===== src/rtl/cdb_arbiter_if.sv =====
// Producer-to-CDB bundle: per-source result handshake plus the registered
// broadcast that every wakeup consumer (ROB, RS, LSB) listens to.
interface cdb_arbiter_if #(
  parameter int N_SRC     = 3,
  parameter int ROB_IDX_W = 5,
  parameter int DATA_W    = 32,
  parameter int ADDR_W    = 32
);

  logic [N_SRC-1:0]           req_valid;
  logic [N_SRC*ROB_IDX_W-1:0] req_rob_id;
  logic [N_SRC*DATA_W-1:0]    req_data;
  logic [N_SRC*ADDR_W-1:0]    req_target;
  logic [N_SRC-1:0]           req_ready;

  logic                       cdb_valid;
  logic [ROB_IDX_W-1:0]       cdb_rob_id;
  logic [DATA_W-1:0]          cdb_data;
  logic [ADDR_W-1:0]          cdb_target;
  logic [1:0]                 cdb_src;

  // Producer / consumer side: posts results, watches the broadcast.
  modport master (
    output req_valid, req_rob_id, req_data, req_target,
    input  req_ready,
    input  cdb_valid, cdb_rob_id, cdb_data, cdb_target, cdb_src
  );

  // Arbiter side.
  modport slave (
    input  req_valid, req_rob_id, req_data, req_target,
    output req_ready,
    output cdb_valid, cdb_rob_id, cdb_data, cdb_target, cdb_src
  );

endinterface


===== src/rtl/cdb_arbiter.sv =====
// Common data bus arbiter. Each producer owns a one-entry holding buffer;
// a round-robin pick chooses one occupied buffer per cycle and drives it onto
// a registered broadcast. A buffer being drained may be refilled on the same
// edge, so a producer issuing every cycle only stalls when it loses arbitration.
// cdb_src is two bits wide, so at most four producers are supported.
module cdb_arbiter #(
  parameter int N_SRC     = 3,
  parameter int ROB_IDX_W = 5,
  parameter int DATA_W    = 32,
  parameter int ADDR_W    = 32
) (
  input  logic         clk,
  input  logic         rst_n,
  input  logic         rdy,
  input  logic         flush,
  cdb_arbiter_if.slave bus
);

  // Pointer starts on the last source so that source 0 has first priority.
  localparam logic [1:0] LAST_RST = 2'(N_SRC - 1);

  logic [N_SRC-1:0]     buf_v;
  logic [ROB_IDX_W-1:0] buf_rob [N_SRC];
  logic [DATA_W-1:0]    buf_data [N_SRC];
  logic [ADDR_W-1:0]    buf_tgt [N_SRC];

  logic [1:0]           last;

  logic [N_SRC-1:0]     grant;
  logic                 have_win;
  logic [1:0]           win;
  logic [ROB_IDX_W-1:0] win_rob;
  logic [DATA_W-1:0]    win_data;
  logic [ADDR_W-1:0]    win_tgt;

  logic                 live;
  logic [N_SRC-1:0]     take;

  logic                 cdb_valid_q;
  logic [ROB_IDX_W-1:0] cdb_rob_q;
  logic [DATA_W-1:0]    cdb_data_q;
  logic [ADDR_W-1:0]    cdb_tgt_q;
  logic [1:0]           cdb_src_q;

  // Nothing moves while frozen or while a flush is being applied.
  assign live = rdy & ~flush;

  // A slot is free if empty or if it is the one being broadcast this edge.
  assign bus.req_ready = {N_SRC{live}} & (~buf_v | grant);
  assign take          = bus.req_valid & bus.req_ready;

  // Round-robin scan starting just after the last winner; the inner loop
  // keeps every index constant so the wrap is a simple compare.
  always_comb begin
    grant    = '0;
    have_win = 1'b0;
    win      = '0;
    for (int k = 1; k <= N_SRC; k++) begin
      for (int i = 0; i < N_SRC; i++) begin
        if (!have_win && buf_v[i] &&
            ((int'(last) + k == i) || (int'(last) + k == i + N_SRC))) begin
          have_win = 1'b1;
          grant[i] = 1'b1;
          win      = 2'(i);
        end
      end
    end
  end

  // One-hot mux of the winning buffer onto the broadcast inputs.
  always_comb begin
    win_rob  = '0;
    win_data = '0;
    win_tgt  = '0;
    for (int i = 0; i < N_SRC; i++) begin
      if (grant[i]) begin
        win_rob  = buf_rob[i];
        win_data = buf_data[i];
        win_tgt  = buf_tgt[i];
      end
    end
  end

  // Holding buffers: a fill wins over the drain of the same slot.
  always_ff @(posedge clk or negedge rst_n) begin
    if (!rst_n) begin
      buf_v <= '0;
      for (int i = 0; i < N_SRC; i++) begin
        buf_rob[i]  <= '0;
        buf_data[i] <= '0;
        buf_tgt[i]  <= '0;
      end
    end else if (rdy) begin
      if (flush) begin
        buf_v <= '0;
      end else begin
        for (int i = 0; i < N_SRC; i++) begin
          if (take[i]) begin
            buf_v[i]    <= 1'b1;
            buf_rob[i]  <= bus.req_rob_id[i*ROB_IDX_W +: ROB_IDX_W];
            buf_data[i] <= bus.req_data[i*DATA_W +: DATA_W];
            buf_tgt[i]  <= bus.req_target[i*ADDR_W +: ADDR_W];
          end else if (grant[i]) begin
            buf_v[i] <= 1'b0;
          end
        end
      end
    end
  end

  // Registered broadcast and round-robin pointer; payload holds when idle.
  always_ff @(posedge clk or negedge rst_n) begin
    if (!rst_n) begin
      cdb_valid_q <= 1'b0;
      cdb_rob_q   <= '0;
      cdb_data_q  <= '0;
      cdb_tgt_q   <= '0;
      cdb_src_q   <= '0;
      last        <= LAST_RST;
    end else if (rdy) begin
      if (flush) begin
        cdb_valid_q <= 1'b0;
      end else if (have_win) begin
        cdb_valid_q <= 1'b1;
        cdb_rob_q   <= win_rob;
        cdb_data_q  <= win_data;
        cdb_tgt_q   <= win_tgt;
        cdb_src_q   <= win;
        last        <= win;
      end else begin
        cdb_valid_q <= 1'b0;
      end
    end
  end

  assign bus.cdb_valid  = cdb_valid_q;
  assign bus.cdb_rob_id = cdb_rob_q;
  assign bus.cdb_data   = cdb_data_q;
  assign bus.cdb_target = cdb_tgt_q;
  assign bus.cdb_src    = cdb_src_q;

endmodule


===== src/flat_wrapper.sv =====
// flat-port wrapper written by rule: the top's interface ports become plain ports
module cdb_arbiter_flat 
#(
  parameter int N_SRC     = 3,
  parameter int ROB_IDX_W = 5,
  parameter int DATA_W    = 32,
  parameter int ADDR_W    = 32
)
  (clk, rst_n, rdy, flush, bus_req_valid, bus_req_rob_id, bus_req_data, bus_req_target, bus_req_ready, bus_cdb_valid, bus_cdb_rob_id, bus_cdb_data, bus_cdb_target, bus_cdb_src);
  cdb_arbiter_if #(.N_SRC(N_SRC), .ROB_IDX_W(ROB_IDX_W), .DATA_W(DATA_W), .ADDR_W(ADDR_W)) bus_i ();
  input  logic clk;
  input  logic rst_n;
  input  logic rdy;
  input  logic flush;
  input wire logic [$bits(bus_i.req_valid)-1:0] bus_req_valid;
  input wire logic [$bits(bus_i.req_rob_id)-1:0] bus_req_rob_id;
  input wire logic [$bits(bus_i.req_data)-1:0] bus_req_data;
  input wire logic [$bits(bus_i.req_target)-1:0] bus_req_target;
  output wire logic [$bits(bus_i.req_ready)-1:0] bus_req_ready;
  output wire logic [$bits(bus_i.cdb_valid)-1:0] bus_cdb_valid;
  output wire logic [$bits(bus_i.cdb_rob_id)-1:0] bus_cdb_rob_id;
  output wire logic [$bits(bus_i.cdb_data)-1:0] bus_cdb_data;
  output wire logic [$bits(bus_i.cdb_target)-1:0] bus_cdb_target;
  output wire logic [$bits(bus_i.cdb_src)-1:0] bus_cdb_src;
  assign bus_i.req_valid = bus_req_valid;
  assign bus_i.req_rob_id = bus_req_rob_id;
  assign bus_i.req_data = bus_req_data;
  assign bus_i.req_target = bus_req_target;
  assign bus_req_ready = bus_i.req_ready;
  assign bus_cdb_valid = bus_i.cdb_valid;
  assign bus_cdb_rob_id = bus_i.cdb_rob_id;
  assign bus_cdb_data = bus_i.cdb_data;
  assign bus_cdb_target = bus_i.cdb_target;
  assign bus_cdb_src = bus_i.cdb_src;
  cdb_arbiter #(.N_SRC(N_SRC), .ROB_IDX_W(ROB_IDX_W), .DATA_W(DATA_W), .ADDR_W(ADDR_W)) u_core (.clk(clk), .rst_n(rst_n), .rdy(rdy), .flush(flush), .bus(bus_i));
endmodule

===== config.mk =====
export PLATFORM = asap7
export DESIGN_NAME = cdb_arbiter_flat
export DESIGN_NICKNAME = d
export VERILOG_FILES = /design/src/rtl/cdb_arbiter_if.sv /design/src/rtl/cdb_arbiter.sv /design/src/flat_wrapper.sv
export SDC_FILE = /design/constraint.sdc
export NUM_CORES = 1
export LEC_CHECK = 0
export BUFFER_PORTS_ARGS = -buffer_cell BUFx2_ASAP7_75t_R
export CAP_MARGIN = 20
export CORE_UTILIZATION = 50
export CORNER = TC
export DETAILED_ROUTE_END_ITERATION = 7
export GPL_TIMING_DRIVEN = 0
export PLACE_DENSITY = 0.83
export SLEW_MARGIN = 20
export SYNTH_ARGS = -nofsm -noshare
export SYNTH_HDL_FRONTEND = slang
export SYNTH_SLANG_ARGS = --single-unit

===== constraint.sdc =====
# times in ps, capacitances in fF
create_clock -name clk -period 370 [get_ports clk]
set_input_delay 74 -clock clk [delete_from_list [all_inputs] [get_ports clk]]
set_output_delay 74 -clock clk [all_outputs]
set_load 2 [all_outputs]

After elaboration in Yosys (flattened, before gate mapping)
Index checks and enable logic that the tools add are counted.
{ "word_totals": {"register_bits": 284, "in_bits": 214, "output_inout_bits": 75, "word_cells": 132} }
{ "classes": {"n_addsub": 3, "n_eq_ne": 15, "mux": 43, "n_bitwise": 6, "reduce_logical": 47} }
{ "op_table": {"columns": ["operator", "n"], "rows": [
  ["equality test 32 x 3 -> 1 bit (second input constant)", 6],
  ["equality test 32 x 4 -> 1 bit (second input constant)", 6],
  ["2-to-1 mux 32 bit", 6],
  ["equality test 32 x 2 -> 1 bit (second input constant)", 3],
  ["zero test 32 bit", 3],
  ["2-to-1 mux 1 bit", 26],
  ["logical AND 1 bit", 17],
  ["2-to-1 mux 5 bit", 3],
  ["2-to-1 mux 2 bit", 7],
  ["AND reduction 3 bit", 4],
  ["logical OR 1 bit", 9],
  ["nonzero test 3 bit", 3],
  ["zero test 1 bit", 8],
  ["adder 2 x 2 -> 3 bit (second input constant)", 2],
  ["bitwise AND 3 bit", 2],
  ["AND reduction 2 bit", 3],
  ["adder 2 x 1 -> 3 bit (second input constant)", 1],
  ["2-to-1 mux 3 bit", 1],
  ["inverter 3 bit", 1],
  ["bitwise OR 3 bit", 1],
  ["bitwise AND 1 bit", 1],
  ["inverter 1 bit", 1]
]} }

Logic depth before layout (Yosys ltp)
Gate-level depths: netlist of run 1.
{ "depth": {"depth_word": 42, "depth_mapped": 8, "mapped_depth_nobuf": 5} }

Worst setup path after synthesis of run 1
OpenSTA, ideal clock, no wires.
{ "synth_path": {"kind": "reg-to-output", "start": "register u_core.bus.cdb_src[0] (netlist name)", "end": "output bus_req_ready[1]", "arrival_time_ps": 236.6, "t_required_ps": 296.0, "setup_slack_ps": 59.4, "path_stages_with_launch": 6, "path_buffers": 1, "cell_sequence": "DFFASRHQNx1 > INVx4 > OA211x2 > OAI21x1 > BUFx2 > AND2x2"} }
{ "synth_lines": {"columns": ["item", "line", "source"], "rows": [
  ["end: declaration", "flat_wrapper.sv:19", "output wire logic [$bits(bus_i.req_ready)-1:0] bus_req_ready;"]
]} }

==> results of run 1 <==
==> where the power goes <==
part	switching [W]	internal [W]	leakage, nW
Clock	0.000315	0.000382	10.1
Sequential	0.000160	0.00116	49.4
Combinational	0.000439	0.000478	109
Total	0.000914	0.00202	168
==> cells by family after synthesis <==
| logic type | Yosys count |
|---|---|
| DFF | 283 |
| and+or+nand+nor | 218 |
| other | 1 |
| AOI/OAI and AO/OA | 370 |
| buffers and inverters | 301 |
==> worst paths after layout <==
check                                 startpoint                  end  slack (ps)  depth (start not counted)
hold reg to reg                u_core.buf_rob[3]    u_core.buf_rob[3]          71                          2
setup / recovery           u_core.bus.cdb_src[0]     bus_req_ready[2]          -3                          5
hold / removal                bus_req_target[58]   u_core.buf_tgt[58]           7                          3
setup reg to reg           u_core.bus.cdb_src[0]  u_core.buf_data[10]          11                          9
max in group asynchronous                  rst_n  u_core.buf_data[80]         168                          5
min in group asynchronous                  rst_n   u_core.buf_tgt[81]          10                          3
==> worst max-delay path: stages, from the launching register on <==
cell and delay (ps):
DFFASRHQNx1 78, BUFx3 32, AO21x1 25, NAND2x1 19, OA21x2 25, BUFx6f 17
==> layout by cell type, fill, tap and decap left out, types with 2 or more instances in the layout <==
cell and instances:
BUFx2 527, DFFASRHQNx1 283, TIEHIx1 283, INVx1 215, AO21x1 149, AND3x1 72
OA21x2 72, NAND2x1 71, OAI22x1 69, AO221x2 69, NOR2x1 69, BUFx8 35
BUFx3 24, BUFx12f 9, BUFx5 5, BUFx4 5, OA211x2 4, BUFx6f 4
OAI21x1 3, INVx3 3, BUFx24 3, AND2x2 2, INVx2 2
==> repair_timing <==
action,in CTS,in global routing
endpoints found under the setup margin,2,3
pin swaps,3,4
endpoints found under the hold margin,219,29
hold buffers,144,29
setup buffers,10,5
gates resized for setup,8,2
==> state kept, by name, indices dropped and copies added, names as in the netlist <==
name / cells
u_core.bus.cdb_rob_id: 5
u_core.bus.cdb_src: 2
u_core.buf_data: 96
u_core.buf_tgt: 96
u_core.buf_rob: 15
u_core.bus.cdb_target: 32
u_core.bus.cdb_valid: 1
u_core.bus.cdb_data: 32
u_core.last: 1
u_core.buf_v: 3
==> final cells by class <==
class                      instances  area [um2]  share of cell area [%]
sequential                       283         107                    43.2
multi-input combinational        588        62.3                    25.1
timing repair buffer             479        36.5                    14.7
tie                              283        12.4                    4.99
inverter                         218        9.61                    3.87
buffer                            82        8.21                    3.31
clock buffer                      53        7.61                    3.07
tap                              142        4.14                    1.67
clock inverter                     3       0.219                  0.0881
==> per-stage QoR <==
| step | instances | hold slack [ps] | setup WS (ps) | power, W | cell area (um2) |
|---|---|---|---|---|---|
| final | 2131 | 7.33 | -2.86 | 0.00293 | 248 |
| after CTS | 2098 | 1.50 | -18.0 | 0.00292 | 246 |
| after global routing | 2131 | -0.0448 | -16.2 | 0.00302 | 248 |
| after global placement | 1885 | 66.8 | -386 | 0.00218 | 225 |
| after floorplan | 1455 | 47.3 | 59.4 | 0.00192 | 200 |
| after detailed placement | 1888 | 67.6 | -3.21 | 0.00220 | 226 |
==> layer usage <==
layer  GRT usage [%]  vias up  share of wire (%)
M7                 0        -                  0
M6                 0        0                  0
M5              3.47        0                4.3
M4              3.97      219                 14
M3              26.7     1319                 50
M2              28.2     7913                 31
M1                 -     5206                  -
==> results.json, run 1 <==
{
  "synth_cell_types": 27,
  "slew_violations": 0,
  "ys.flop_type": "DFFASRHQNx1",
  "cts_buffer_depth": 3,
  "synth.top_cells.by_count": "DFFASRHQNx1, INVx1, AO21x1",
  "ir_drop_v": 0.00348,
  "synth_comb_area_leader": "compound AO/OA/AOI/OAI gates",
  "antenna_cells": 0,
  "slew_headroom_pct": 45.3,
  "async_reset_ff_share_pct": 100,
  "hpwlAfterDp_um": 3360,
  "synthSimpleGateAreaFrac_pct": 10.2,
  "fp.dieW_um": 21.4,
  "setup_viol_count_final": 1,
  "numCtsBuffers": 35,
  "tns_ps": -2.86,
  "status": "finished with violations",
  "start_util_pct": 50.6,
  "root_buffer": "BUFx4",
  "criticalPathCategory": "reg2out",
  "yosys.area.top_type": "DFFASRHQNx1",
  "worstSkewPairLatency_ps": 101,
  "grt_max_degree": 83,
  "cts.clk_slew.worst_paths_ps": 16,
  "post_drt_wl_per_cell_um": 2.28,
  "nNetsFinal": 2184,
  "power_density_nw_per_um2": 11800,
  "dr_total_vias": 14700,
  "rows": 71,
  "synth_seq_area_share_pct": 57.2,
  "io_pins": 289,
  "worst_pin_slew_ps": 175,
  "grt_pass1_vias": 13800,
  "dieHeight_um": 21.4,
  "place.gp.congestion": 0.568,
  "die_area_um2": 456,
  "ys_ff_latch": 283,
  "violations": "negative setup slack",
  "wl_um": 4850,
  "period_share_pct": 101,
  "synth_compound_gate_area_share_pct": 23.0,
  "syn_avg_cell_area_um2": 0.160,
  "synthesis.area_um2": 187,
  "drt_first_pass_iters": 4,
  "required_ps": 296,
  "p_leak_nw": 168,
  "finalHoldViolCount": 0,
  "critPathMaxFanout": 4,
  "arrival_ps": 299,
  "critPathLaunchType": "register",
  "h-tree-depth": 2,
  "yosys-top-cells-area": "DFFASRHQNx1, AO21x1, AO221x2",
  "endpoint_kind": "primary output",
  "fill_cells": 1723,
  "max_freq_mhz": 2680,
  "cts_tree": "built",
  "min_period_ps": 373,
  "area_delta_synth_final_pct": 32.5,
  "cap_violations": 0,
  "viasPerCell": 6.88,
  "synth.most_common_cell": "DFFASRHQNx1",
  "hp-class": "in2reg",
  "grt_pass1_wl_um": 7360,
  "port_buffers": 288,
  "route.m4.wl_um": 678,
  "layout-drive-gt1-share_pct": 38.8,
  "core-area_um2": 371,
  "m3_length_um": 2450,
  "cts_num_sinks": 283,
  "grt-ovfl-total": 0,
  "yosysTopAreaCellShare_pct": 57.2,
  "final_util_pct": 67.0,
  "antenna_left": 0,
  "drt-initial-drc-count": 406,
  "drc": 0,
  "synth-xor-area-share_pct": 0,
  "synthAdderAreaFrac_pct": 0,
  "synthCells": 1173,
  "skew_ps": 10.1,
  "rsz0062_at_grt": "true",
  "grt_use_total_pct": 12.7,
  "m2_length_um": 1520,
  "setup_ws_ps": -2.86,
  "synth_warnings": 1
}
No activity file was read; power rests on OpenSTA's default activity.
==> inputs of run 2 (changes only) <==
--- a/config.mk
+++ b/config.mk
@@ -11,6 +11,7 @@
 export CORNER = TC
 export DETAILED_ROUTE_END_ITERATION = 7
 export GPL_TIMING_DRIVEN = 0
+export MAX_ROUTING_LAYER = M5
 export PLACE_DENSITY = 0.83
 export SLEW_MARGIN = 20
 export SYNTH_ARGS = -nofsm -noshare
==> constraint.sdc (replaced) <==
# times in ps, capacitances in fF
create_clock -name clk -period 390 [get_ports clk]
set_input_delay 78 -clock clk [delete_from_list [all_inputs] [get_ports clk]]
set_output_delay 78 -clock clk [all_outputs]
set_load 2 [all_outputs]
==> results.json, run 2 (same netlist as run 1, synthesis figures left out) <==
{
  "setup_ws_ps": 14.4,
  "finalHoldViolCount": 0,
  "slew_violations": 0,
  "grt_use_total_pct": 16.5,
  "stdcell_area_um2": 246,
  "max_freq_mhz": 2660,
  "io_pins": 289,
  "ir_drop_v": 0.00327,
  "slew_headroom_pct": 42.9,
  "drc": 0,
  "hpwlAfterDp_um": 3360,
  "dieHeight_um": 21.4,
  "worst_pin_slew_ps": 183,
  "critPathMaxFanout": 3,
  "drt_first_pass_iters": 4,
  "fill_cells": 1755,
  "antenna_left": 0,
  "area_delta_synth_final_pct": 31.1,
  "place.gp.congestion": 0.614,
  "wl_um": 4790,
  "final_util_pct": 66.3,
  "cts_tree": "built",
  "cts.clk_slew.worst_paths_ps": 15,
  "power_density_nw_per_um2": 11300,
  "required_ps": 312,
  "cts_buffer_depth": 3,
  "cts_num_sinks": 283,
  "grt_pass1_vias": 13600,
  "worstSkewPairLatency_ps": 100,
  "critPathLaunchType": "register",
  "postPlaceCellArea_um2": 226,
  "arrival_ps": 298,
  "core-area_um2": 371,
  "final_common_cell": "BUFx2",
  "grt_pass1_wl_um": 7340,
  "cap_violations": 0,
  "post_drt_wl_per_cell_um": 2.29,
  "numCtsBuffers": 35,
  "antenna_cells": 0,
  "hp-class": "in2reg",
  "dp_slack_ps": 12.7,
  "period_share_pct": 96.3,
  "rows": 71,
  "root_buffer": "BUFx4",
  "reg_top3": "u_core.buf_data: 96 flops, u_core.buf_tgt: 96 flops",
  "start_util_pct": 50.6,
  "skew_ps": 9.22,
  "criticalPathCategory": "reg2out",
  "viasPerCell": 6.89,
  "grt-ovfl-total": 0,
  "setup_viol_count_final": 0,
  "min_period_ps": 376,
  "dr_total_vias": 14400,
  "layout_common_cells": "BUFx2, DFFASRHQNx1, TIEHIx1, INVx1, AO21x1",
  "status": "complete, no violations",
  "grt_max_degree": 83,
  "port_buffers": 288,
  "p_leak_nw": 166,
  "fp.dieW_um": 21.4,
  "nNetsFinal": 2149,
  "endpoint_kind": "primary output",
  "layout-drive-gt1-share_pct": 37.7,
  "h-tree-depth": 2,
  "die_area_um2": 456,
  "drt-initial-drc-count": 364
}
[run 2: cell types whose count changed in the layout (fill, tap and decap cells not counted)]
cell / before / now
INVx2: 2 / 3
BUFx3: 24 / 17
BUFx2: 527 / 498
INVx1: 215 / 214
BUFx6f: 4 / 5
[run 2: path summary, 6_finish.rpt]
path,end,cells after the start,slack (ps),start
max,bus_req_ready[1],6,14,u_core.bus.cdb_src[0]
max in group asynchronous,u_core.bus.cdb_data[19],5,197,rst_n
min reg2reg,u_core.buf_rob[3],2,70,u_core.buf_rob[3]
min in group asynchronous,u_core.buf_tgt[77],3,17,rst_n
max reg2reg,u_core.bus.cdb_data[18],7,64,u_core.last[1]
min,u_core.buf_tgt[49],3,10,bus_req_target[49]
[run 2: what timing repair did]
action | 4_1_cts | 5_1_grt
hold endpoints to repair | 175 | 19
pin swaps | 3 | 4
setup buffers | 7 | 3
gates resized for setup | 7 | 4
endpoints found under the setup margin | 1 | 2
gates cloned | 0 | 0
hold buffers | 128 | 15
[run 2: area by class of cell]
| cell class | instances | area (um2) | share of cell area [%] |
|---|---|---|---|
| flip-flops and latches | 283 | 107 | 43.7 |
| multi-input cells | 588 | 62.3 | 25.4 |
| repair buffers | 444 | 33.9 | 13.8 |
| tie cells | 283 | 12.4 | 5.04 |
| inverters | 218 | 9.62 | 3.92 |
| plain buffers | 82 | 8.21 | 3.34 |
| clock buffers | 53 | 7.61 | 3.10 |
| well taps | 142 | 4.14 | 1.69 |
| clock inverters | 3 | 0.219 | 0.0890 |
[run 2: power by group]
group | leakage, nW | switching, W | internal (W)
sequential | 49.4 | 0.000151 | 0.00110
combinational | 106 | 0.000416 | 0.000446
clock | 10.1 | 0.000297 | 0.000362
[run 2: layer usage]
metal | share of wire (%) | vias to the layer above | routed length, um | GRT usage, %
M4 | 14 | 226 | 651 | 3.64
M6 | 0 | 0 | 0 | -
M1 | - | 5136 | - | -
M5 | 4.4 | 0 | 209 | 3.53
M2 | 32 | 7803 | 1540 | 28.7
M7 | 0 | - | 0 | -
M3 | 50 | 1272 | 2390 | 26.3
[run 2: critical path: stages, from the launching register on]
cell         delay (ps)
DFFASRHQNx1          59
BUFx3                25
INVx4                 7
OA211x2              38
OAI21x1              25
AND2x4               24
BUFx6f               16
[run 2: stage by stage]
| step | setup TNS, ps | total power (W) | hold slack (ps) | instances |
|---|---|---|---|---|
| finish | 0 | 0.00277 | 9.96 | 2096 |
| global route | -1.27 | 0.00286 | 0.119 | 2096 |
| CTS | -2.05 | 0.00276 | 0.0873 | 2079 |
| detailed placement | 0 | 0.00208 | 67.6 | 1888 |
| global placement | -51818 | 0.00207 | 66.8 | 1885 |
| floorplan | 0 | 0.00182 | 51.3 | 1455 |
==> inputs of run 3 (changes only) <==
--- a/config.mk
+++ b/config.mk
@@ -7,12 +7,12 @@
 export LEC_CHECK = 0
 export BUFFER_PORTS_ARGS = -buffer_cell BUFx2_ASAP7_75t_R
 export CAP_MARGIN = 20
-export CORE_UTILIZATION = 50
+export CORE_UTILIZATION = 30
 export CORNER = TC
 export DETAILED_ROUTE_END_ITERATION = 7
 export GPL_TIMING_DRIVEN = 0
 export MAX_ROUTING_LAYER = M5
-export PLACE_DENSITY = 0.83
+export PLACE_DENSITY = 0.58
 export SLEW_MARGIN = 20
 export SYNTH_ARGS = -nofsm -noshare
 export SYNTH_HDL_FRONTEND = slang
==> results.json, run 3 (same netlist as run 1, synthesis figures left out) <==
{
  "port_buffers": 288,
  "dp_cells": 1930,
  "cts_tree": "built",
  "power_w": 0.00276,
  "power_density_nw_per_um2": 11700,
  "hp-class": "in2reg",
  "cts_buffer_depth": 3,
  "slew_headroom_pct": 33.8,
  "fill_cells": 3034,
  "place.gp.congestion": 0.612,
  "grt_pass1_wl_um": 7620,
  "dr_total_vias": 13600,
  "layout-drive-gt1-share_pct": 31.6,
  "root_buffer": "BUFx8",
  "dieHeight_um": 27.0,
  "drt_first_pass_iters": 4,
  "post_drt_wl_per_cell_um": 2.62,
  "ir_drop_v": 0.00339,
  "numCtsBuffers": 18,
  "viasPerCell": 6.90,
  "nNetsFinal": 1987,
  "min_period_ps": 383,
  "fp.dieW_um": 27.0,
  "start_util_pct": 30.2,
  "p_leak_nw": 156,
  "wl_um": 5150,
  "tns_ps": 0,
  "reg_top3": "u_core.buf_data: 96 flops, u_core.buf_tgt: 96 flops",
  "worst_pin_slew_ps": 212,
  "arrival_ps": 305,
  "area_delta_synth_final_pct": 25.7,
  "finalHoldViolCount": 0,
  "grt_max_degree": 80,
  "m3_length_um": 2380,
  "antenna_left": 0,
  "layout_common_cells": "BUFx2, DFFASRHQNx1, TIEHIx1, INVx1, AO21x1",
  "io_pins": 289,
  "period_share_pct": 98.2,
  "rsz0062_at_grt": "true",
  "hpwlAfterDp_um": 3760,
  "status": "complete, no violations",
  "dp_slack_ps": 1.47,
  "cts_num_sinks": 283,
  "antenna_cells": 0,
  "route.m4.wl_um": 477,
  "cts.clk_slew.worst_paths_ps": 17,
  "holdWs_ps": 7.12,
  "drt-initial-drc-count": 416,
  "critPathLaunchType": "register",
  "final_common_cell": "BUFx2",
  "critPathMaxFanout": 4,
  "reg2reg_slack_ps": 52,
  "grt_pass1_vias": 12600,
  "slew_violations": 0,
  "drc": 0,
  "skew_ps": 7.84,
  "h-tree-depth": 1,
  "worstSkewPairLatency_ps": 88,
  "rows": 92,
  "criticalPathCategory": "reg2out",
  "m2_length_um": 2080,
  "grt-ovfl-total": 0,
  "die_area_um2": 729,
  "core-area_um2": 620,
  "setup_viol_count_final": 0,
  "max_freq_mhz": 2610,
  "instances_no_fill": 1967,
  "cap_violations": 0,
  "endpoint_kind": "primary output",
  "required_ps": 312,
  "grt_use_total_pct": 10.9,
  "setup_ws_ps": 6.90
}
## run 3: metrics by stage
step,cell area (um2),utilization [%]
3_5_place_dp,228,36.7
2_1_floorplan,200,-
5_1_grt,235,38.0
3_3_place_gp,226,36.5
4_1_cts,235,38.0
6_report,235,38.0
## run 3: what timing repair did
item / in CTS / in global routing
endpoints found under the hold margin: 25 / 0
resized for setup: 5 / 2
endpoints found under the setup margin: 1 / 1
setup buffers: 6 / 0
pin swaps: 2 / 0
hold buffers: 1 / 0
## run 3: metal layers
layer	vias up	GRT usage [%]	part of all wire (%)
M2	7722	20.5	40
M1	4803	-	-
M6	0	-	0
M4	170	2.15	9.3
M7	-	-	0
M3	883	16.3	46
M5	0	1.89	4.0
## run 3: layout make-up
class                   count  area [um2]  area share [%]
tie cells                 283        12.4            5.26
clock inverters             3       0.262           0.111
well taps                 184        5.37            2.28
multi-input cells         588        62.3            26.4
clock buffers              27        6.91            2.93
plain buffers              83        8.35            3.55
repair buffers            298        23.1            9.80
flip-flops and latches    283         107            45.6
inverters                 218        9.59            4.07
## run 3: final timing paths
check / from / endpoint / depth (start not counted)
setup / recovery: u_core.bus.cdb_src[0] / bus_req_ready[1] / 6
hold / removal: bus_req_target[21] / u_core.buf_tgt[85] / 2
setup reg to reg: u_core.bus.cdb_src[0] / u_core.bus.cdb_data[7] / 6
hold reg to reg: u_core.bus.cdb_src[1] / u_core.bus.cdb_src[1] / 2
max in group asynchronous: rst_n / u_core.buf_tgt[9] / 3
min in group asynchronous: rst_n / u_core.bus.cdb_data[10] / 2
## run 3: power breakdown
part / internal [W] / switching (W)
Combinational: 0.000423 / 0.000402
Clock: 0.000371 / 0.000312
Sequential: 0.00110 / 0.000148
## run 3: worst max-delay path: stages, from the launching register on
cell and delay [ps]:
DFFASRHQNx1 76, INVx4 11, OA211x2 40, OAI21x1 26, BUFx6f 25, AND2x4 19
BUFx6f 16
